===== src/rtl/addr_bus_pkg.sv =====
// ---------------------------------------------------------------------------
// addr_bus_pkg
// Shared definitions for the addressable bus: the direction encoding used by
// the initiator and by every addressed target, the initiator state encoding,
// and helpers that decode which strobes a direction requires.
// No ports (package).
// ---------------------------------------------------------------------------
package addr_bus_pkg;

    // Direction of an addressed transaction; encoding 2'd3 is illegal.
    typedef enum logic [1:0] {
        DIR_READ         = 2'd0,
        DIR_WRITE        = 2'd1,
        DIR_READ_N_WRITE = 2'd2
    } addressed_direction_e;

    // Initiator FSM states.
    typedef enum logic [1:0] {
        ST_IDLE     = 2'd0,
        ST_WAIT_ACK = 2'd1,
        ST_DONE     = 2'd2
    } init_state_e;

    // Width of the optional WAIT_ACK timeout counter.
    localparam int TIMER_WIDTH = 16;

    function automatic logic dir_needs_read(input logic [1:0] dir);
        return (dir == DIR_READ) || (dir == DIR_READ_N_WRITE);
    endfunction

    function automatic logic dir_needs_write(input logic [1:0] dir);
        return (dir == DIR_WRITE) || (dir == DIR_READ_N_WRITE);
    endfunction

    function automatic logic dir_is_legal(input logic [1:0] dir);
        return dir != 2'd3;
    endfunction

endpackage


===== src/rtl/addr_bus_timeout.sv =====
// ---------------------------------------------------------------------------
// addr_bus_timeout
// Cycle counter bounding how long the initiator waits for acknowledges.
// Only instantiated when ADDR_BUS_TIMEOUT_EN is defined.
// Ports:
//   clk       in   clock, rising edge
//   rst_n     in   asynchronous active-low reset
//   i_clear   in   hold the count at zero (initiator not waiting)
//   i_enable  in   count one cycle of waiting
//   o_expired out  count has reached TIMEOUT_CYCLES
// ---------------------------------------------------------------------------
module addr_bus_timeout
    import addr_bus_pkg::*;
#(
    parameter int TIMEOUT_CYCLES = 16
) (
    input  logic clk,
    input  logic rst_n,
    input  logic i_clear,
    input  logic i_enable,
    output logic o_expired
);

    localparam logic [TIMER_WIDTH-1:0] LIMIT = TIMER_WIDTH'(TIMEOUT_CYCLES);

    logic [TIMER_WIDTH-1:0] r_count;

    // Count stops at the limit so it can never wrap back below it.
    always_ff @(posedge clk or negedge rst_n) begin
        if (!rst_n) begin
            r_count <= '0;
        end else if (i_clear) begin
            r_count <= '0;
        end else if (i_enable && (r_count != LIMIT)) begin
            r_count <= r_count + 1'b1;
        end
    end

    assign o_expired = (r_count == LIMIT);

endmodule


===== src/rtl/addr_bus_initiator.sv =====
// ---------------------------------------------------------------------------
// addr_bus_initiator
// Initiator end of the addressable bus. Accepts one command at a time on a
// valid/ready port, drives address and read/write strobes to the targets,
// collects their acknowledges and reports completion with a one-cycle done
// pulse plus an error status bit. All outputs are registered.
// Optional feature: define ADDR_BUS_TIMEOUT_EN to abort WAIT_ACK after
// TIMEOUT_CYCLES cycles with error=1.
// Ports:
//   clk, rst_n                   clock (rising edge), async active-low reset
//   cmd_valid/cmd_ready          command handshake
//   cmd_addr, cmd_dir            target address and direction
//   active_address               address driven to targets
//   read_enable_in/write_enable_in   strobes to targets
//   read_enable_out/write_enable_out acknowledges from the addressed target
//   done, error                  completion pulse; error valid while done=1
// ---------------------------------------------------------------------------
module addr_bus_initiator
    import addr_bus_pkg::*;
#(
    parameter int ADDRESS_WIDTH  = 4,
    parameter int TIMEOUT_CYCLES = 16
) (
    input  logic                     clk,
    input  logic                     rst_n,
    input  logic                     cmd_valid,
    output logic                     cmd_ready,
    input  logic [ADDRESS_WIDTH-1:0] cmd_addr,
    input  logic [1:0]               cmd_dir,
    output logic [ADDRESS_WIDTH-1:0] active_address,
    output logic                     read_enable_in,
    output logic                     write_enable_in,
    input  logic                     read_enable_out,
    input  logic                     write_enable_out,
    output logic                     done,
    output logic                     error
);

    init_state_e              r_state;
    logic                     r_cmdReady;
    logic [ADDRESS_WIDTH-1:0] r_addr;
    logic [1:0]               r_dir;
    logic                     r_rdEn;
    logic                     r_wrEn;
    logic                     r_done;
    logic                     r_error;
    logic                     r_ackRd;
    logic                     r_ackWr;

    init_state_e              w_stateNext;
    logic                     w_readyNext;
    logic [ADDRESS_WIDTH-1:0] w_addrNext;
    logic [1:0]               w_dirNext;
    logic                     w_rdEnNext;
    logic                     w_wrEnNext;
    logic                     w_doneNext;
    logic                     w_errorNext;
    logic                     w_ackRdNext;
    logic                     w_ackWrNext;

    logic w_needRd;
    logic w_needWr;
    logic w_rdSeen;
    logic w_wrSeen;
    logic w_allAcked;
    logic w_expired;

    // Acks only count for the directions the latched command asked for; an
    // ack arriving this cycle is folded in so completion needs no extra cycle.
    assign w_needRd   = dir_needs_read(r_dir);
    assign w_needWr   = dir_needs_write(r_dir);
    assign w_rdSeen   = r_ackRd | (w_needRd & read_enable_out);
    assign w_wrSeen   = r_ackWr | (w_needWr & write_enable_out);
    assign w_allAcked = (~w_needRd | w_rdSeen) & (~w_needWr | w_wrSeen);

`ifdef ADDR_BUS_TIMEOUT_EN
    // Counter sits at zero outside WAIT_ACK, so it starts from zero on entry.
    addr_bus_timeout #(
        .TIMEOUT_CYCLES(TIMEOUT_CYCLES)
    ) u_timeout (
        .clk       (clk),
        .rst_n     (rst_n),
        .i_clear   (r_state != ST_WAIT_ACK),
        .i_enable  (r_state == ST_WAIT_ACK),
        .o_expired (w_expired)
    );
`else
    // Without the timeout, WAIT_ACK waits indefinitely. The range test keeps
    // TIMEOUT_CYCLES referenced so both builds share one parameter list.
    if ((TIMEOUT_CYCLES < 1) || (TIMEOUT_CYCLES > 65535)) begin : g_timeoutRangeBad
    end
    assign w_expired = 1'b0;
`endif

    // State and registered outputs.
    always_ff @(posedge clk or negedge rst_n) begin
        if (!rst_n) begin
            r_state    <= ST_IDLE;
            r_cmdReady <= 1'b1;
            r_addr     <= '0;
            r_dir      <= 2'd0;
            r_rdEn     <= 1'b0;
            r_wrEn     <= 1'b0;
            r_done     <= 1'b0;
            r_error    <= 1'b0;
            r_ackRd    <= 1'b0;
            r_ackWr    <= 1'b0;
        end else begin
            r_state    <= w_stateNext;
            r_cmdReady <= w_readyNext;
            r_addr     <= w_addrNext;
            r_dir      <= w_dirNext;
            r_rdEn     <= w_rdEnNext;
            r_wrEn     <= w_wrEnNext;
            r_done     <= w_doneNext;
            r_error    <= w_errorNext;
            r_ackRd    <= w_ackRdNext;
            r_ackWr    <= w_ackWrNext;
        end
    end

    // Next state and next output values. DONE behaves like IDLE for
    // acceptance because cmd_ready is already high during the done pulse, so
    // a handshake in that cycle must not be dropped.
    always_comb begin
        w_stateNext = r_state;
        w_readyNext = r_cmdReady;
        w_addrNext  = r_addr;
        w_dirNext   = r_dir;
        w_rdEnNext  = r_rdEn;
        w_wrEnNext  = r_wrEn;
        w_doneNext  = 1'b0;
        w_errorNext = 1'b0;
        w_ackRdNext = r_ackRd;
        w_ackWrNext = r_ackWr;

        case (r_state)
            ST_IDLE, ST_DONE: begin
                w_stateNext = ST_IDLE;
                w_readyNext = 1'b1;
                if (cmd_valid && r_cmdReady) begin
                    if (dir_is_legal(cmd_dir)) begin
                        w_stateNext = ST_WAIT_ACK;
                        w_readyNext = 1'b0;
                        w_addrNext  = cmd_addr;
                        w_dirNext   = cmd_dir;
                        w_rdEnNext  = dir_needs_read(cmd_dir);
                        w_wrEnNext  = dir_needs_write(cmd_dir);
                        w_ackRdNext = 1'b0;
                        w_ackWrNext = 1'b0;
                    end else begin
                        // Illegal direction: report immediately, bus untouched.
                        w_stateNext = ST_DONE;
                        w_doneNext  = 1'b1;
                        w_errorNext = 1'b1;
                    end
                end
            end

            ST_WAIT_ACK: begin
                w_readyNext = 1'b0;
                w_ackRdNext = w_rdSeen;
                w_ackWrNext = w_wrSeen;
                // A complete ack set wins over a timeout in the same cycle.
                if (w_allAcked || w_expired) begin
                    w_stateNext = ST_DONE;
                    w_readyNext = 1'b1;
                    w_rdEnNext  = 1'b0;
                    w_wrEnNext  = 1'b0;
                    w_doneNext  = 1'b1;
                    w_errorNext = ~w_allAcked;
                    w_ackRdNext = 1'b0;
                    w_ackWrNext = 1'b0;
                end
            end

            default: begin
                w_stateNext = ST_IDLE;
                w_readyNext = 1'b1;
                w_rdEnNext  = 1'b0;
                w_wrEnNext  = 1'b0;
            end
        endcase
    end

    assign cmd_ready       = r_cmdReady;
    assign active_address  = r_addr;
    assign read_enable_in  = r_rdEn;
    assign write_enable_in = r_wrEn;
    assign done            = r_done;
    assign error           = r_error;

endmodule


===== config.mk =====
export PLATFORM = ihp-sg13g2
export DESIGN_NAME = addr_bus_initiator
export DESIGN_NICKNAME = d
export VERILOG_FILES = /design/src/rtl/addr_bus_pkg.sv /design/src/rtl/addr_bus_timeout.sv /design/src/rtl/addr_bus_initiator.sv
export SDC_FILE = /design/constraint.sdc
export NUM_CORES = 1
export LEC_CHECK = 0
export BUFFER_PORTS_ARGS = -buffer_cell sg13g2_buf_2
export CORE_MARGIN = 20
export CORE_UTILIZATION = 30
export DETAILED_ROUTE_END_ITERATION = 7
export PLACE_DENSITY = 0.48
export RECOVER_POWER = 25
export SYNTH_ARGS = -nofsm -noshare
export SYNTH_HDL_FRONTEND = slang
export SYNTH_SLANG_ARGS = --single-unit

===== constraint.sdc =====
create_clock -name clk -period 1 [get_ports clk]
set_input_delay 0.05 -clock clk [delete_from_list [all_inputs] [get_ports clk]]
set_output_delay 0.05 -clock clk [all_outputs]
set_load 0.05 [all_outputs]

===== ihp-sg13g2_excerpts/config.mk =====
# From ihp-sg13g2/config.mk (excerpt)
# The design's config.mk overrides what is set with ?=.
export DONT_USE_CELLS += \
sg13g2_lgcp_1 \
sg13g2_sighold \
sg13g2_slgcp_1 \
sg13g2_dfrbp_2
export CORE_MARGIN ?= 17.5
export PLACE_DENSITY ?= 0.65
export MIN_ROUTING_LAYER    ?= Metal2
export MAX_ROUTING_LAYER    ?= Metal5

===== ihp-sg13g2_excerpts/tech.lef =====
# From ihp-sg13g2/lef/sg13g2_tech.lef (excerpt)
LAYER Metal2
  TYPE ROUTING ;
  DIRECTION VERTICAL ;
  PITCH 0.48 ;
  WIDTH 0.20 ;
END Metal2
LAYER Metal3
  TYPE ROUTING ;
  DIRECTION HORIZONTAL ;
  PITCH 0.42 ;
  WIDTH 0.20 ;
END Metal3
LAYER Metal4
  TYPE ROUTING ;
  DIRECTION VERTICAL ;
  PITCH 0.48 ;
  WIDTH 0.20 ;
END Metal4
LAYER Metal5
  TYPE ROUTING ;
  DIRECTION HORIZONTAL ;
  PITCH 0.42 ;
  WIDTH 0.20 ;
END Metal5
# From ihp-sg13g2/lef/sg13g2_stdcell.lef (excerpt)
SITE CoreSite
  CLASS CORE ;
  SIZE 0.48 BY 3.78 ;
END CoreSite

===== ihp-sg13g2_excerpts/setRC.tcl =====
# From ihp-sg13g2/setRC.tcl (excerpt)
# Resistance in kohm and capacitance in pF, per um of wire. Final timing uses extracted values instead.
set_layer_rc -layer Metal2 -resistance 2.53519E-03 -capacitance 1.69121E-04
set_layer_rc -layer Metal3 -resistance 1.54329E-03 -capacitance 1.82832E-04
set_layer_rc -layer Metal4 -resistance 6.31424E-04 -capacitance 1.66454E-04
set_layer_rc -layer Metal5 -resistance 6.84051E-04 -capacitance 8.57431E-05
set_wire_rc -signal -resistance 2.07259E-03 -capacitance 1.73072E-04
set_wire_rc -clock -resistance 2.48603E-03 -capacitance 1.44812E-04

===== ihp-sg13g2_excerpts/cells.lib =====
/* Parts of the Liberty data used for synthesis and timing (excerpt, values as in the source). It
   holds, for a selection of cell families, the type with the most instances after synthesis (run
   1). Some cells of the worst setup path after layout (run 1) are included. Delay tables are given
   for some arcs of that path. Further tables are examples, with their first few index points only.
   Everything else is left out. */
/* ihp-sg13g2/lib/sg13g2_stdcell_typ_1p20V_25C.lib */
library (sg13g2_stdcell_typ_1p20V_25C) {
  delay_model : table_lookup;
  capacitive_load_unit (1,pf);
  leakage_power_unit : "1pW";
  time_unit : "1ns";
  voltage_unit : "1V";
  nom_temperature : 25;
  nom_voltage : 1.2;
  operating_conditions (sg13g2_stdcell_typ_1p20V_25C) {
    process : 1;
    temperature : 25;
    voltage : 1.2;
  }
  power_lut_template (POWER_7x7ds1) {
    variable_1 : input_transition_time;
    variable_2 : total_output_net_capacitance;
  }
  lu_table_template (TIMING_DELAY_7x7ds1) {
    variable_1 : input_net_transition;
    variable_2 : total_output_net_capacitance;
  }
  power_lut_template (passive_POWER_7x1ds1) {
    variable_1 : input_transition_time;
  }
  cell (sg13g2_buf_2) {
    area : 9.072;
    pin (X) {
      direction : "output";
      function : "A";
      max_capacitance : 0.6;
      timing () {
        related_pin : "A";
        timing_sense : positive_unate;
        timing_type : combinational;
        cell_fall (TIMING_DELAY_7x7ds1) {
          index_1 ("0.0186, 0.0966, 0.174, 0.3294, 0.6408, 1.263, 2.5074");
          index_2 ("0.001, 0.0468, 0.078, 0.1296, 0.216, 0.36, 0.6");
          values ( \
            "0.0610477, 0.122568, 0.157706, 0.215185, 0.311077, 0.470558, 0.736255", \
            "0.0973287, 0.160149, 0.195372, 0.252816, 0.348678, 0.508213, 0.773823", \
            "0.121182, 0.185907, 0.221283, 0.278717, 0.374545, 0.533945, 0.799671", \
            "0.154834, 0.224317, 0.259635, 0.317004, 0.4127, 0.572011, 0.837483", \
            "0.200369, 0.278554, 0.314848, 0.371552, 0.466412, 0.625818, 0.890958", \
            "0.25536, 0.348347, 0.386094, 0.442896, 0.537948, 0.696205, 0.961124", \
            "0.323575, 0.436744, 0.478766, 0.539276, 0.635419, 0.794093, 1.05872" \
          );
        }
      }
    }
    pin (A) {
      direction : "input";
      capacitance : 0.00261926;
      rise_capacitance : 0.002663;
      fall_capacitance : 0.00257552;
    }
  }
  cell (sg13g2_dfrbpq_1) {
    area : 48.9888;
    cell_leakage_power : 510.516;
    pin (Q) {
      direction : "output";
      function : "IQ";
      max_capacitance : 0.3;
      timing () {
        related_pin : "CLK";
        timing_sense : non_unate;
        timing_type : rising_edge;
        cell_fall (TIMING_DELAY_7x7ds1) {
          index_1 ("0.0186, 0.0966, 0.174, 0.3294, 0.6408, 1.263, 2.5074");
          index_2 ("0.001, 0.0234, 0.039, 0.0648, 0.108, 0.18, 0.3");
          values ( \
            "0.154285, 0.209118, 0.243731, 0.300859, 0.396453, 0.555453, 0.820278", \
            "0.191894, 0.246853, 0.281603, 0.338701, 0.434144, 0.593605, 0.857955", \
            "0.217177, 0.272107, 0.306819, 0.363899, 0.459339, 0.618299, 0.883161", \
            "0.253708, 0.308658, 0.343414, 0.400468, 0.495945, 0.654813, 0.919667", \
            "0.304544, 0.359502, 0.394272, 0.451322, 0.546755, 0.705678, 0.97054", \
            "0.373717, 0.428682, 0.463415, 0.520528, 0.615938, 0.774976, 1.03977", \
            "0.460282, 0.51517, 0.549932, 0.607023, 0.702482, 0.861511, 1.12629" \
          );
        }
      }
    }
    pin (CLK) {
      direction : "input";
      capacitance : 0.00276968;
      rise_capacitance : 0.00296935;
      fall_capacitance : 0.00253673;
      internal_power () {
        rise_power (passive_POWER_7x1ds1) {
          index_1 ("0.0186, 0.0966, 0.174");
          values ( \
            "0.0110468, 0.0106605, 0.0106869" \
          );
        }
      }
    }
    pin (D) {
      direction : "input";
      capacitance : 0.00141962;
      rise_capacitance : 0.00140953;
      fall_capacitance : 0.00142972;
    }
    pin (RESET_B) {
      direction : "input";
      capacitance : 0.00508666;
      rise_capacitance : 0.00509659;
      fall_capacitance : 0.00507838;
    }
    ff (IQ,IQN) {
      clear : "RESET_B'";
      clocked_on : "CLK";
      next_state : "D";
    }
  }
  cell (sg13g2_nand2b_1) {
    area : 9.072;
    cell_leakage_power : 128.618;
    pin (Y) {
      direction : "output";
      function : "!(!A_N*B)";
      max_capacitance : 0.3;
      internal_power () {
        related_pin : "B";
        rise_power (POWER_7x7ds1) {
          index_1 ("0.0186, 0.0966, 0.174");
          index_2 ("0.001, 0.0234");
          values ( \
            "0.00203708, 0.00218975", \
            "0.00189283, 0.00205823", \
            "0.00202284, 0.00199807" \
          );
        }
      }
    }
    pin (A_N) {
      direction : "input";
      capacitance : 0.00224218;
      rise_capacitance : 0.0022721;
      fall_capacitance : 0.00221226;
    }
    pin (B) {
      direction : "input";
      capacitance : 0.00302537;
      rise_capacitance : 0.00314371;
      fall_capacitance : 0.00290704;
    }
  }
  cell (sg13g2_nor2_1) {
    area : 7.2576;
    cell_leakage_power : 82.9235;
    pin (Y) {
      direction : "output";
      function : "!(A+B)";
      max_capacitance : 0.3;
    }
    pin (A) {
      direction : "input";
      capacitance : 0.00304068;
      rise_capacitance : 0.00301218;
      fall_capacitance : 0.00306918;
    }
    pin (B) {
      direction : "input";
      capacitance : 0.00291906;
      rise_capacitance : 0.00299277;
      fall_capacitance : 0.00284534;
    }
  }
}

* Yosys cells after proc, flatten, opt, wreduce, memory -nomap -nowiden
Index checks and enable logic that the tools add are counted.
Storage, ports and cells: register bits 15, bits in latches 0, memory bits (writable) 0, memory bits (read-only) 0, input port bits 11, output and inout bits 9, logic and storage cells 68, memories kept 0
Operators by class: add/sub/neg operators 0, multipliers 0, div/mod/pow operators 0, order comparisons 0, equal/unequal tests 10, shift-type cells 0, mux-type cells 25, bitwise logic cells 10, reduce and logical (&&, ||, !) cells 13
Operators with widths (count):
- 2-to-1 mux 1 bit | 14
- case mux 1 bit (2 select lines) | 7
- AND reduction 3 bit | 3
- inequality test 2 bit (second input constant) | 4
- == test 2 x 1 -> 1 bit (second input constant) | 3
- == test 2 bit (second input constant) | 3
- logical NOT 2 bit | 3
- 2-to-1 mux 2 bit | 3
- logical OR 1 bit | 4
- OR 1 bit | 4
- case mux 2 bit (2 select lines) | 1
- AND 1 bit | 3
- NOT 1 bit | 3
- nonzero test 2 bit | 1
- OR reduction 2 bit | 1
- logical AND 1 bit | 1

* Depth between registers and ports, before layout
Gate-level depths: netlist (run 1).
depth after elaboration 9, mapped depth 4, mapped depth without buffers 4

* Least setup slack after synthesis (run 1)
OpenSTA, ideal clock, no wires.
kind register to register, start point register r_cmdReady (netlist: cmd_ready), end point register r_addr[0] (netlist: active_address[0]), setup time 0.123 ns, arrival 0.731 ns, data required time 0.877 ns, slack 0.146 ns, stages on the path, launching flop included 4, path buffers 0, clock period less this slack 0.854 ns, path through dfrbpq_1 -> nand2b_2 -> nor3_2 -> mux2_1
Between the ends: word-level cells in the longest chain between the ends 2
Ends and longest elaborated chain:
- from (decl) | line addr_bus_initiator.sv:40 | logic r_cmdReady;
- from (signal assigned) | line addr_bus_initiator.sv:110 | r_cmdReady <= w_readyNext;
- logical AND 1 bit | line addr_bus_initiator.sv:141 | if (cmd_valid && r_cmdReady) begin
- AND reduction 3 bit (no source line)
- to (signal assigned) | line addr_bus_initiator.sv:111 | r_addr <= w_addrNext;
- to (decl) | line addr_bus_initiator.sv:41 | logic [ADDRESS_WIDTH-1:0] r_addr;
Every way passes these cells. A chain may end at the register's enable or synchronous reset.

* Final worst setup path (run 1)
start point register r_dir[1], end point register r_wrEn (netlist: write_enable_in)
Between the ends: word-level cells in the longest chain between the ends 8, elaborated cells between the ends (all ways) 16, those cells by class eq/ne (3); bitwise (9); reduce/logical (4)
Ends and longest elaborated chain:
- from (decl) | line addr_bus_initiator.sv:42 | logic [1:0] r_dir;
- from (signal assigned) | line addr_bus_initiator.sv:112 | r_dir <= w_dirNext;
- == test 2 bit, or another cell as far along | line addr_bus_pkg.sv:28, addr_bus_pkg.sv:32
- logical OR 1 bit, on equally long branches | line addr_bus_pkg.sv:28, addr_bus_pkg.sv:32
- AND 1 bit, on equally long branches | line addr_bus_initiator.sv:72, addr_bus_initiator.sv:73
- OR 1 bit, on equally long branches | line addr_bus_initiator.sv:72, addr_bus_initiator.sv:73
- OR 1 bit | line addr_bus_initiator.sv:74 | assign w_allAcked = (~w_needRd | w_rdSeen) & (~w_needWr | w_wrSeen);
- AND 1 bit * | line addr_bus_initiator.sv:74
- inequality test 2 bit (no source line) *
- AND reduction 3 bit (no source line) *
- to (signal assigned) | line addr_bus_initiator.sv:114 | r_wrEn <= w_wrEnNext;
- to (decl) | line addr_bus_initiator.sv:44 | logic r_wrEn;
Mark *: on every way between the ends. The rest lies on a longest branch, timed or not.

* Cells and area after synthesis (run 1), for the excerpt's cell types
Instances and area:
- dfrbpq_1 | count 15, area 734.8 um^2
- nor2_1 | count 7, area 50.8 um^2
- nand2b_1 | count 6, area 54.4 um^2
- types not in the excerpt (16) | count 35, area 382.8 um^2
- all cells | count 63, area 1222.9 um^2

* Cell delays on the worst setup path of the routed design (run 1)
Extracted parasitics: loads include the wires, and delays are computed at the effective capacitance, not at the whole load.
Start of the path: kind register to register, clock arrival at the launching flip-flop 0.1813 ns
Arc by arc:
- dfrbpq_1 | arc CLK -> Q, edges rise -> fall, input wire delay 0.0000 ns, input transition 0.0459 ns, fanout 4, load capacitance 0.0158 pF, arc delay 0.2037 ns
- nor3_1 | arc A -> Y, edges fall -> rise, input wire delay 0.0001 ns, input transition 0.0565 ns, fanout 1, load capacitance 0.0038 pF, arc delay 0.1144 ns
- a221oi_1 | arc A1 -> Y, edges rise -> fall, input wire delay 0.0000 ns, input transition 0.0887 ns, fanout 1, load capacitance 0.0036 pF, arc delay 0.0958 ns
- buf_2 | arc A -> X, edges fall -> fall, input wire delay 0.0000 ns, input transition 0.0784 ns, fanout 5, load capacitance 0.0179 pF, arc delay 0.1118 ns
- nand2b_1 | arc A_N -> Y, edges fall -> fall, input wire delay 0.0002 ns, input transition 0.0406 ns, fanout 3, load capacitance 0.0137 pF, arc delay 0.1262 ns
- o21ai_1 | arc A2 -> Y, edges fall -> rise, input wire delay 0.0002 ns, input transition 0.1126 ns, fanout 1, load capacitance 0.0018 pF, arc delay 0.0985 ns
End of the path: arrival 0.9323 ns, data required time 1.0560 ns, slack 0.1237 ns

==> reports/results.tsv, run 1 <==
metric	value	unit
start_util	31.9	%
cts_tree	done	
cts_hold_buf	0	
achievable-frequency	1.14	GHz
tap-cell-count	0	
power.density	1530	mW/mm2
first_global_vias	568	
layout.filler_cells	264	
cpLargestDelayFamily	simple AND/OR/NAND/NOR gates	
hold_violations	0	
worst_ir_drop_vdd	0.0102	V
static-leakage-power	149	nW
grt_setup_unrepaired	no	
via_count	507	
synth_xor_xnor_area_share	1.19	%
synthesis.area	0.00122	mm2
biggest_cell_delay_along_the_critical_path	0.20	ns
critical_path.cell_chain	nor3_1, a221oi_1, buf_2, nand2b_1, o21ai_1	
postSynthAreaPerCell	19.4	um2
final_critical_period	0.876	ns
report.final.slew_viol_count	0	
drv_fanout	0	
ys_seq_area_share	60.1	%
slew_headroom	91.5	%
postSynthRegisterBits	15	
timing.critical_path.required	1.06	ns
period_share	87.6	%
critical_path.slowest_cell	sg13g2_dfrbpq_1	
worstPathMaxFanout	5	
crit_path_arrival_time	0.93	ns
dr.pass1.iters	3	
mappedNetlistNets	74	
die_width	104	um
critical_path.n_buffers_inverters	1	
route.detailed.drc	0	
outcome	finished, final reports clean	
groute.usage.overall	3.18	%
overall_die_height	104	um
place_congestion	0.479	
worst_hold_slack	0.0524	ns
number_of_clock_buffers_inserted_by_tritoncts	5	
dpl.hpwl	1680	um
cts-resized-gates	0	
netlist_instances	63	
worst-setup-path-type	register to register	
overflow	0	
detail-route-antenna-nets	0	
final-setup-viol-count	0	
viasPerCell	5.39	
synth_compound_area_share	6.68	%
wire_per_inst	22.8	um
clk_pin_slew_worst_paths	0.05	ns
areaGrowthSynthToFinish	22.0	%
routed_wirelength	2140	um
setup_skew_after_layout	0.00196	ns
grt_first_pass_wirelength	3450	um
clock_latency	0.18	ns
num_rows	16	
post_synth_and_or_nand_nor_area_fraction	25.2	%
num_antenna_cells	0	
crit_path_end_kind	register	
port-buffer-count	19	
cts_htree_levels	2	
max_root_sink_buffers	2	
synth_comb_area_leader	simple AND/OR/NAND/NOR gates	
drive_gt1_share	29.8	%
timing.hold.worst.class	primary input to register	
muxShareOfSynthArea	5.93	%
drv_cap	0	
io_pins	20	
finalSetupTns	0	ns
largest_net_degree_at_the_start_of_global_routing	9	
die_ar	0.0108	mm2
sequential_cell_area	735	um2
fp.coreArea	0.00383	mm2
cts-root-buf	sg13g2_buf_2	
tightestPinTransition	0.214	ns
yosysUniqueCellTypes	19	
multi_input_area	477	um2
startpoint_type	register	
tritoncts_sink_count	15	
drt_iter0_markers	18	
grt_antenna_before_repair	0	
layout.nets	106	
synthesis.yosys.warnings	1	
==> cell usage in the layout (no fill, tap or decap), types with 2 or more instances in the layout <==
| cell | count |
|---|---|
| sg13g2_nor3_1 | 5 |
| sg13g2_o21ai_1 | 6 |
| sg13g2_buf_1 | 5 |
| sg13g2_inv_1 | 3 |
| sg13g2_dfrbpq_1 | 15 |
| sg13g2_buf_2 | 25 |
| sg13g2_mux2_1 | 4 |
| sg13g2_nor2_1 | 7 |
| sg13g2_nand2_1 | 2 |
| sg13g2_nor2b_1 | 5 |
| sg13g2_nand2b_1 | 6 |
| sg13g2_nand3b_1 | 2 |
==> cells by family after synthesis <==
kind of cell / after synthesis
muxes: 4
xor gates and xnor gates: 1
and+or+nand+nor: 33
AOI/OAI and AO/OA: 8
buffers and inverters: 2
DFF: 15
==> power by group <==
group	total [W]	internal [W]	switching (W)
Combinational	0.000791	0.000326	0.000465
Clock	0.000234	0.000102	0.000133
Sequential	0.00126	0.00116	0.0000944
Total	0.00228	0.00159	0.000692
==> cell type report <==
| class | count | area share (%) |
|---|---|---|
| clock inverters | 1 | 0.365 |
| repair buffers | 25 | 14.6 |
| clock buffers | 5 | 3.04 |
| flip-flops and latches | 15 | 49.3 |
| inverters | 2 | 0.730 |
| multi-input cells | 46 | 32.0 |
==> worst register-to-register path, delay by kind of cell (launching register included) <==
family | cells | stage delay [ns]
AND/OR/NAND/NOR | 2 | 0.24
flip-flops | 1 | 0.20
AO/OA/AOI/OAI | 2 | 0.20
buffers and inverters | 1 | 0.11
==> registers in the layout, summed over array words and instances, names as in the netlist <==
register,cells
active_address,4
r_dir,2
r_ackWr,1
r_state,2
r_ackRd,1
cmd_ready,1
error,1
write_enable_in,1
done,1
read_enable_in,1
==> layer usage <==
layer / vias up / GRT usage (%) / wire, um
Metal1: 289 / - / -
Metal2: 218 / 7.92 / 1230
Metal4: 0 / 0 / 0
Metal3: 0 / 5.15 / 910
Metal5: - / 0 / 0
==> synth_stat cells <==
master	instances	area (um2)
sg13g2_dfrbpq_1	15	735
sg13g2_nor2_1	7	50.8
sg13g2_nand2b_1	6	54.4
sg13g2_o21ai_1	6	54.4
sg13g2_nor2b_1	5	45.4
sg13g2_nor3_1	5	45.4
sg13g2_mux2_1	4	72.6
sg13g2_inv_1	2	10.9
sg13g2_nand2_1	2	14.5
sg13g2_nand3b_1	2	25.4
sg13g2_a21o_1	1	12.7
sg13g2_a221oi_1	1	14.5
sg13g2_and2_1	1	9.07
sg13g2_nand2b_2	1	14.5
sg13g2_nand3_1	1	9.07
sg13g2_nor3_2	1	16.3
sg13g2_or2_1	1	9.07
sg13g2_or3_2	1	14.5
sg13g2_xor2_1	1	14.5
==> timing repair <==
item / 4_1_cts / 5_1_grt
endpoints found under the hold margin: 0 / 0
endpoints found under the setup margin: 0 / 6
setup buffers: 0 / 1
==> worst paths after layout <==
| check | start | endpoint | slack (ns) | cells after the start |
|---|---|---|---|---|
| min in group asynchronous | rst_n | active_address[0] | 0.14 | 1 |
| setup reg to reg | r_dir[1] | write_enable_in | 0.12 | 5 |
| hold / removal | cmd_addr[3] | active_address[3] | 0.05 | 2 |
| setup / recovery | r_dir[1] | write_enable_in | 0.12 | 5 |
| hold reg to reg | write_enable_in | write_enable_in | 0.32 | 2 |
| max in group asynchronous | rst_n | done | 0.58 | 2 |
==> metrics by stage <==
step / util [%] / power (W) / setup slack [ns] / instance area (um2) / instances
after floorplan: - / 0.00183 / 0.146 / 1220 / 63
after global placement: 37.4 / 0.00206 / 0.0905 / 1430 / 87
after detailed placement: 37.4 / 0.00206 / 0.0534 / 1430 / 87
after CTS: 38.7 / 0.00230 / 0.0418 / 1480 / 93
after global routing: 38.9 / 0.00241 / 0.0293 / 1490 / 94
final: 38.9 / 0.00228 / 0.124 / 1490 / 94
No activity file was read; power rests on OpenSTA's default activity.
==> run 2, diff against run 1 <==
CORE_MARGIN = 22   (was 20)
REMOVE_ABC_BUFFERS = 1   (was unset)
==> run 2 against run 1 <==
Net effect: non-clock buffer count shrank 1; flip-flop and latch count is the same; largest power group unchanged; hold slack gained 0.011 ns; register-to-register slack lost 0.03 ns; core utilization is the same.
==> reports/results.tsv, run 2 (synthesis results as in run 1) <==
metric	value	unit	change
outcome	finished, final reports clean		unchanged
drv_fanout	0		unchanged
crit_path_end_kind	register		unchanged
routed_wirelength	2290	um	was 2140 um
multi_input_area	483	um2	was 477 um2
clock_latency	0.18	ns	about the same
areaGrowthSynthToFinish	22.0	%	unchanged
slew_headroom	89.7	%	was 91.5%
worst-setup-path-type	register to register		unchanged
finish.cell_count_without_fillers	93		was 94
tritoncts_sink_count	15		unchanged
number_of_clock_buffers_inserted_by_tritoncts	5		unchanged
crit_path_arrival_time	0.98	ns	was 0.93 ns
detail-route-antenna-nets	0		unchanged
critical_path.cell_chain	nor3_1, a221oi_1, buf_2, nand2_1, a21o_1		was nor3_1, a221oi_1, buf_2, nand2b_1, o21ai_1
metal2_routed_length	1440	um	was 1230 um
finalSetupTns	0	ns	unchanged
grt_setup_unrepaired	no		unchanged
worstPathMaxFanout	4		was 5
cts_htree_levels	2		unchanged
overall_die_height	108	um	was 104 um
setup_skew_after_layout	0.00385	ns	was 0.00196 ns
final_critical_period	0.909	ns	was 0.876 ns
grt_antenna_before_repair	0		unchanged
cts-root-buf	sg13g2_buf_2		unchanged
power.density	1550	mW/mm2	was 1530 mW/mm2
groute.usage.overall	3.18	%	about the same
dr.pass1.iters	4		was 3
wl_metal3	843	um	was 910 um
via_count	496		was 507
drt_iter0_markers	15		was 18
timing.critical_path.required	1.07	ns	was 1.06 ns
port-buffer-count	19		unchanged
die_ar	0.0116	mm2	was 0.0108 mm2
route.metal4.wl	9	um	was 0 um
dpl.hpwl	1750	um	was 1680 um
layout.filler_cells	251		was 264
worst_ir_drop_vdd	0.00859	V	was 0.0102 V
wire_per_inst	24.6	um	was 22.8 um
cts_hold_buf	0		unchanged
largest_net_degree_at_the_start_of_global_routing	9		unchanged
grt_first_pass_wirelength	3720	um	was 3450 um
achievable-frequency	1.10	GHz	was 1.14 GHz
timing.hold.worst.class	primary input to register		unchanged
clk_pin_slew_worst_paths	0.05	ns	about the same
io_pins	20		unchanged
max_root_sink_buffers	2		unchanged
route.detailed.drc	0		unchanged
layout_commonest_cell	sg13g2_buf_2		unchanged
period_share	90.9	%	was 87.6%
cts_tree	done		unchanged
overflow	0		unchanged
place_congestion	0.453		was 0.479
critical_path.slowest_cell	sg13g2_dfrbpq_1		unchanged
tightestPinTransition	0.258	ns	was 0.214 ns
power_frac_comb	35.2	%	was 34.7%
die_width	108	um	was 104 um
power.share.clock	10.2	%	was 10.3%
largest_register_ff_count	4		unchanged
leading_cell_types_in_the_layout_fill_and_taps_excluded	sg13g2_buf_2 (25), sg13g2_dfrbpq_1 (14), sg13g2_nor2_1 (7)		was sg13g2_buf_2 (25), sg13g2_dfrbpq_1 (15), sg13g2_nor2_1 (7)
sequential_cell_area	737	um2	was 735 um2
fp.coreArea	0.00383	mm2	unchanged
p_sw	0.000706	W	was 0.000692 W
drive_gt1_share	32.3	%	was 29.8%
p_sw_share	30.6	%	was 30.4%
startpoint_type	register		unchanged
drv_cap	0		unchanged
num_antenna_cells	0		unchanged
power_report.internal_total	0.00160	W	was 0.00159 W
pre_cts_ws	0.0487	ns	was 0.0534 ns
biggest_cell_delay_along_the_critical_path	0.22	ns	was 0.20 ns
final-setup-viol-count	0		unchanged
timing.final.ws_setup	0.0913	ns	was 0.124 ns
num_rows	16		unchanged
hold_violations	0		unchanged
report.final.slew_viol_count	0		unchanged
layout.nets	105		was 106
start_util	31.9	%	unchanged
static-leakage-power	151	nW	was 149 nW
viasPerCell	5.33		was 5.39
power.share.sequential	54.6	%	was 55.0%
placedCellCount	86		was 87
first_global_vias	559		was 568
layout.core_utilization	38.9	%	unchanged
tap-cell-count	0		unchanged
[run 2: changes by cell type in the layout (fill, tap and decap cells not counted), sizes merged]
cell,delta
buf,-1
[run 2: metrics by stage]
step,hold slack [ns],cell area (um2),total power [W]
2_1_floorplan,0.147,1220,0.00183
3_3_place_gp,0.240,1430,0.00207
3_5_place_dp,0.242,1430,0.00207
4_1_cts,0.0534,1480,0.00231
5_1_grt,0.0442,1490,0.00245
6_report,0.0630,1490,0.00231
[run 2: worst paths after layout]
check / start / endpoint / slack, ns / cells after the start
worst max-delay path: r_dir[1] / r_ackWr / 0.09 / 5
worst min-delay path: cmd_addr[3] / active_address[3] / 0.06 / 2
worst max register to register: r_dir[1] / r_ackWr / 0.09 / 5
worst min register to register: active_address[2] / active_address[2] / 0.32 / 1
max in group asynchronous: rst_n / active_address[3] / 0.49 / 2
min in group asynchronous: rst_n / r_dir[0] / 0.23 / 1
[run 2: layer usage]
layer,vias up,track usage [%],part of all wire (%)
Metal5,-,0,0
Metal4,0,0,0.39
Metal3,2,4.21,37
Metal2,206,9.18,63
Metal1,288,-,-
[run 2: cell type report]
class	count	share of cell area, %
clock buffers	5	3.04
clock inverters	1	0.365
inverters	2	0.730
multi-input cells	46	32.4
flip-flops and latches	15	49.4
repair buffers	24	14.1
[run 2: power groups by stage]
stage          logic [W]  clock network, W  registers [W]
6_report        0.000813          0.000235        0.00126
5_1_grt         0.000893          0.000276        0.00128
4_1_cts         0.000805          0.000249        0.00126
2_1_floorplan   0.000350                 0        0.00148
3_5_place_dp    0.000798                 0        0.00127
3_3_place_gp    0.000799                 0        0.00127
[run 2: worst max-delay path, delay by kind of cell, from the launching register on]
| family | cells | cell delay [ns] |
|---|---|---|
| buf+inv | 1 | 0.13 |
| flops | 1 | 0.22 |
| simple gates | 2 | 0.15 |
| compound gates | 2 | 0.31 |
[run 2: what timing repair did]
action	in CTS	in global routing
endpoints found under the setup margin	0	4
gates resized for setup	0	2
setup buffers	0	1
==> run 3, diff against run 2 <==
CELL_PAD_IN_SITES_DETAIL_PLACEMENT = 0   (was unset)
CELL_PAD_IN_SITES_GLOBAL_PLACEMENT = 1   (was unset)
CTS_BUF_LIST = sg13g2_buf_8   (was unset)
PLACE_DENSITY = 0.58   (was 0.48)
==> run 3 against run 2 <==
Net effect: largest power group unchanged; sequential power is essentially flat; combinational power down 0.5%; clock power rose by 130%; fmax up 2.0%; critical path depth unchanged; worst setup slack better by 0.018 ns; critical endpoint is now write_enable_in; clock-buffer cell count unchanged; largest cell class unchanged; via count grew 2.2%; cell area grew 5.1%; core utilization grew 2.0 points; sequential share of layout area is 2.5 points lower.
==> reports/results.tsv, run 3 (synthesis results as in run 1) <==
metric	value	unit	change
fp.coreArea	0.00383	mm2	unchanged
crit_path_end_kind	register		unchanged
period_share	89.1	%	was 90.9%
power_report.internal_total	0.00187	W	was 0.00160 W
drt_iter0_markers	14		was 15
grt_setup_unrepaired	no		unchanged
dr.pass1.iters	3		was 4
worstRegToRegCells	5		unchanged
report.final.slew_viol_count	0		unchanged
worst-setup-path-type	register to register		unchanged
crit-reg2reg-capture	write_enable_in		was r_ackWr
largest_net_degree_at_the_start_of_global_routing	9		unchanged
worstPathMaxFanout	5		was 4
power_frac_comb	30.9	%	was 35.2%
groute.usage.overall	2.98	%	was 3.18%
place_congestion	0.483		was 0.453
hold_violations	0		unchanged
drive_gt1_share	30.9	%	was 32.3%
slew_headroom	90.7	%	was 89.7%
tritoncts_sink_count	15		unchanged
power.share.clock	20.5	%	was 10.2%
leading_cell_types_in_the_layout_fill_and_taps_excluded	sg13g2_buf_2 (20), sg13g2_dfrbpq_1 (15), sg13g2_nor2_1 (7)		was sg13g2_buf_2 (25), sg13g2_dfrbpq_1 (14), sg13g2_nor2_1 (7)
outcome	finished, final reports clean		unchanged
areaGrowthSynthToFinish	28.2	%	was 22.0%
timing.rr.start	r_dir[1]		unchanged
cts-root-buf	sg13g2_buf_8		was sg13g2_buf_2
grt_busiest_layer	Metal2		unchanged
viasPerCell	5.39		was 5.33
num_rows	16		unchanged
final_critical_period	0.891	ns	was 0.909 ns
crit_path_arrival_time	0.89	ns	was 0.98 ns
drv_cap	0		unchanged
overflow	0		unchanged
clk_pin_slew_worst_paths	0.02	ns	was 0.05 ns
achievable-frequency	1.12	GHz	was 1.10 GHz
tap-cell-count	0		unchanged
io_pins	20		unchanged
hold_depth	2		unchanged
layout.core_utilization	40.9	%	was 38.9%
p_sw_share	28.3	%	was 30.6%
pre_cts_ws	0.00730	ns	was 0.0487 ns
routed_wirelength	2210	um	was 2290 um
reg2reg_setup_slack	0.11	ns	was 0.09 ns
via_count	507		was 496
power.density	1670	mW/mm2	was 1550 mW/mm2
crit_path_start	r_dir[1]		unchanged
worstHoldEndpoint	active_address[0]		was active_address[3]
startpoint_type	register		unchanged
grt_first_pass_wirelength	3410	um	was 3720 um
die_ar	0.0116	mm2	unchanged
route.detailed.drc	0		unchanged
overall_die_height	108	um	unchanged
timing.hold.worst.class	primary input to register		unchanged
timing.critical_path.required	1.00	ns	was 1.07 ns
gr-usage-metal3	5.15	%	was 4.21%
cts_htree_levels	2		unchanged
worst_ir_drop_vdd	0.0169	V	was 0.00859 V
clock_latency	0.13	ns	was 0.18 ns
grt_antenna_before_repair	0		unchanged
static-leakage-power	147	nW	was 151 nW
dpl.hpwl	1720	um	was 1750 um
largest_register_ff_count	4		unchanged
grt.metal4_usage	0	%	unchanged
hold_path.startpoint	cmd_addr[0]		was cmd_addr[3]
num_antenna_cells	0		unchanged
detail-route-antenna-nets	0		unchanged
power.share.sequential	48.5	%	was 54.6%
cts_hold_buf	0		unchanged
first_global_vias	546		was 559
wire_per_inst	23.5	um	was 24.6 um
number_of_clock_buffers_inserted_by_tritoncts	5		unchanged
die_width	108	um	unchanged
layout.nets	106		was 105
layout_commonest_cell	sg13g2_buf_2		unchanged
port-buffer-count	19		unchanged
tightestPinTransition	0.234	ns	was 0.258 ns
cts_tree	done		unchanged
drv_fanout	0		unchanged
start_util	31.9	%	unchanged
max_root_sink_buffers	2		unchanged
timing.final.ws_setup	0.109	ns	was 0.0913 ns
worst_hold_slack	0.104	ns	was 0.0630 ns
globalRoutemetal2Util	7.01	%	was 9.18%
finalSetupTns	0	ns	unchanged
setup_skew_after_layout	0.00167	ns	was 0.00385 ns
final-setup-viol-count	0		unchanged
p_sw	0.000741	W	was 0.000706 W
## run 3: cell types whose count changed in the layout (fill, tap and decap cells not counted)
cell             delta
sg13g2_nor2b_2      +1
sg13g2_dfrbpq_2     -1
sg13g2_buf_8        +5
sg13g2_nor2b_1      -1
sg13g2_nand2b_1     +1
sg13g2_buf_2        -5
sg13g2_nand2b_2     -1
sg13g2_buf_1        +1
sg13g2_dfrbpq_1     +1
## run 3: repair_timing
item | in CTS | in global routing
setup endpoints to repair | 0 | 6
resized for setup | 0 | 1
setup buffers | 0 | 2
## run 3: power by group through the flow
stage | clock network (W) | logic, W | registers [W]
global placement | 0 | 0.000794 | 0.00127
global route | 0.000575 | 0.000875 | 0.00129
detailed placement | 0 | 0.000791 | 0.00128
floorplan | 0 | 0.000350 | 0.00148
finish | 0.000536 | 0.000809 | 0.00127
CTS | 0.000550 | 0.000794 | 0.00127
## run 3: through the flow
stage	cell area, um2	std cells	power (W)
2_1_floorplan	1220	63	0.00183
3_3_place_gp	1430	86	0.00207
3_5_place_dp	1430	86	0.00207
4_1_cts	1550	92	0.00262
5_1_grt	1570	94	0.00274
6_report	1570	94	0.00261
## run 3: cell type report
type	count	area, um2
clock buffer	5	118
clock inverter	1	5.44
fill	259	2260
inverter	2	10.9
multi-input combinational	46	481
sequential	15	735
timing repair buffer	25	218
## run 3: how the worst max path moves through the flow
| stage | endpoint | slack (ns) |
|---|---|---|
| floorplan | active_address[0] | 0.15 |
| global placement | r_ackWr | 0.08 |
| detailed placement | r_ackWr | 0.007 |
| CTS | r_ackWr | 0.002 |
| global route | write_enable_in | 0.03 |
| finish | write_enable_in | 0.11 |
## run 3: worst max-delay path, cell delays in order, from the launching register on
cell and delay [ns]:
sg13g2_dfrbpq_1 0.20, sg13g2_nor3_1 0.12, sg13g2_a221oi_1 0.10, sg13g2_buf_2 0.12, sg13g2_nand2b_1 0.13, sg13g2_o21ai_1 0.11
## run 3: per-layer routing
layer	routed length, um	part of all wire [%]
Metal3	1070	48
Metal4	9	0.41
Metal5	0	0
Metal2	1130	51
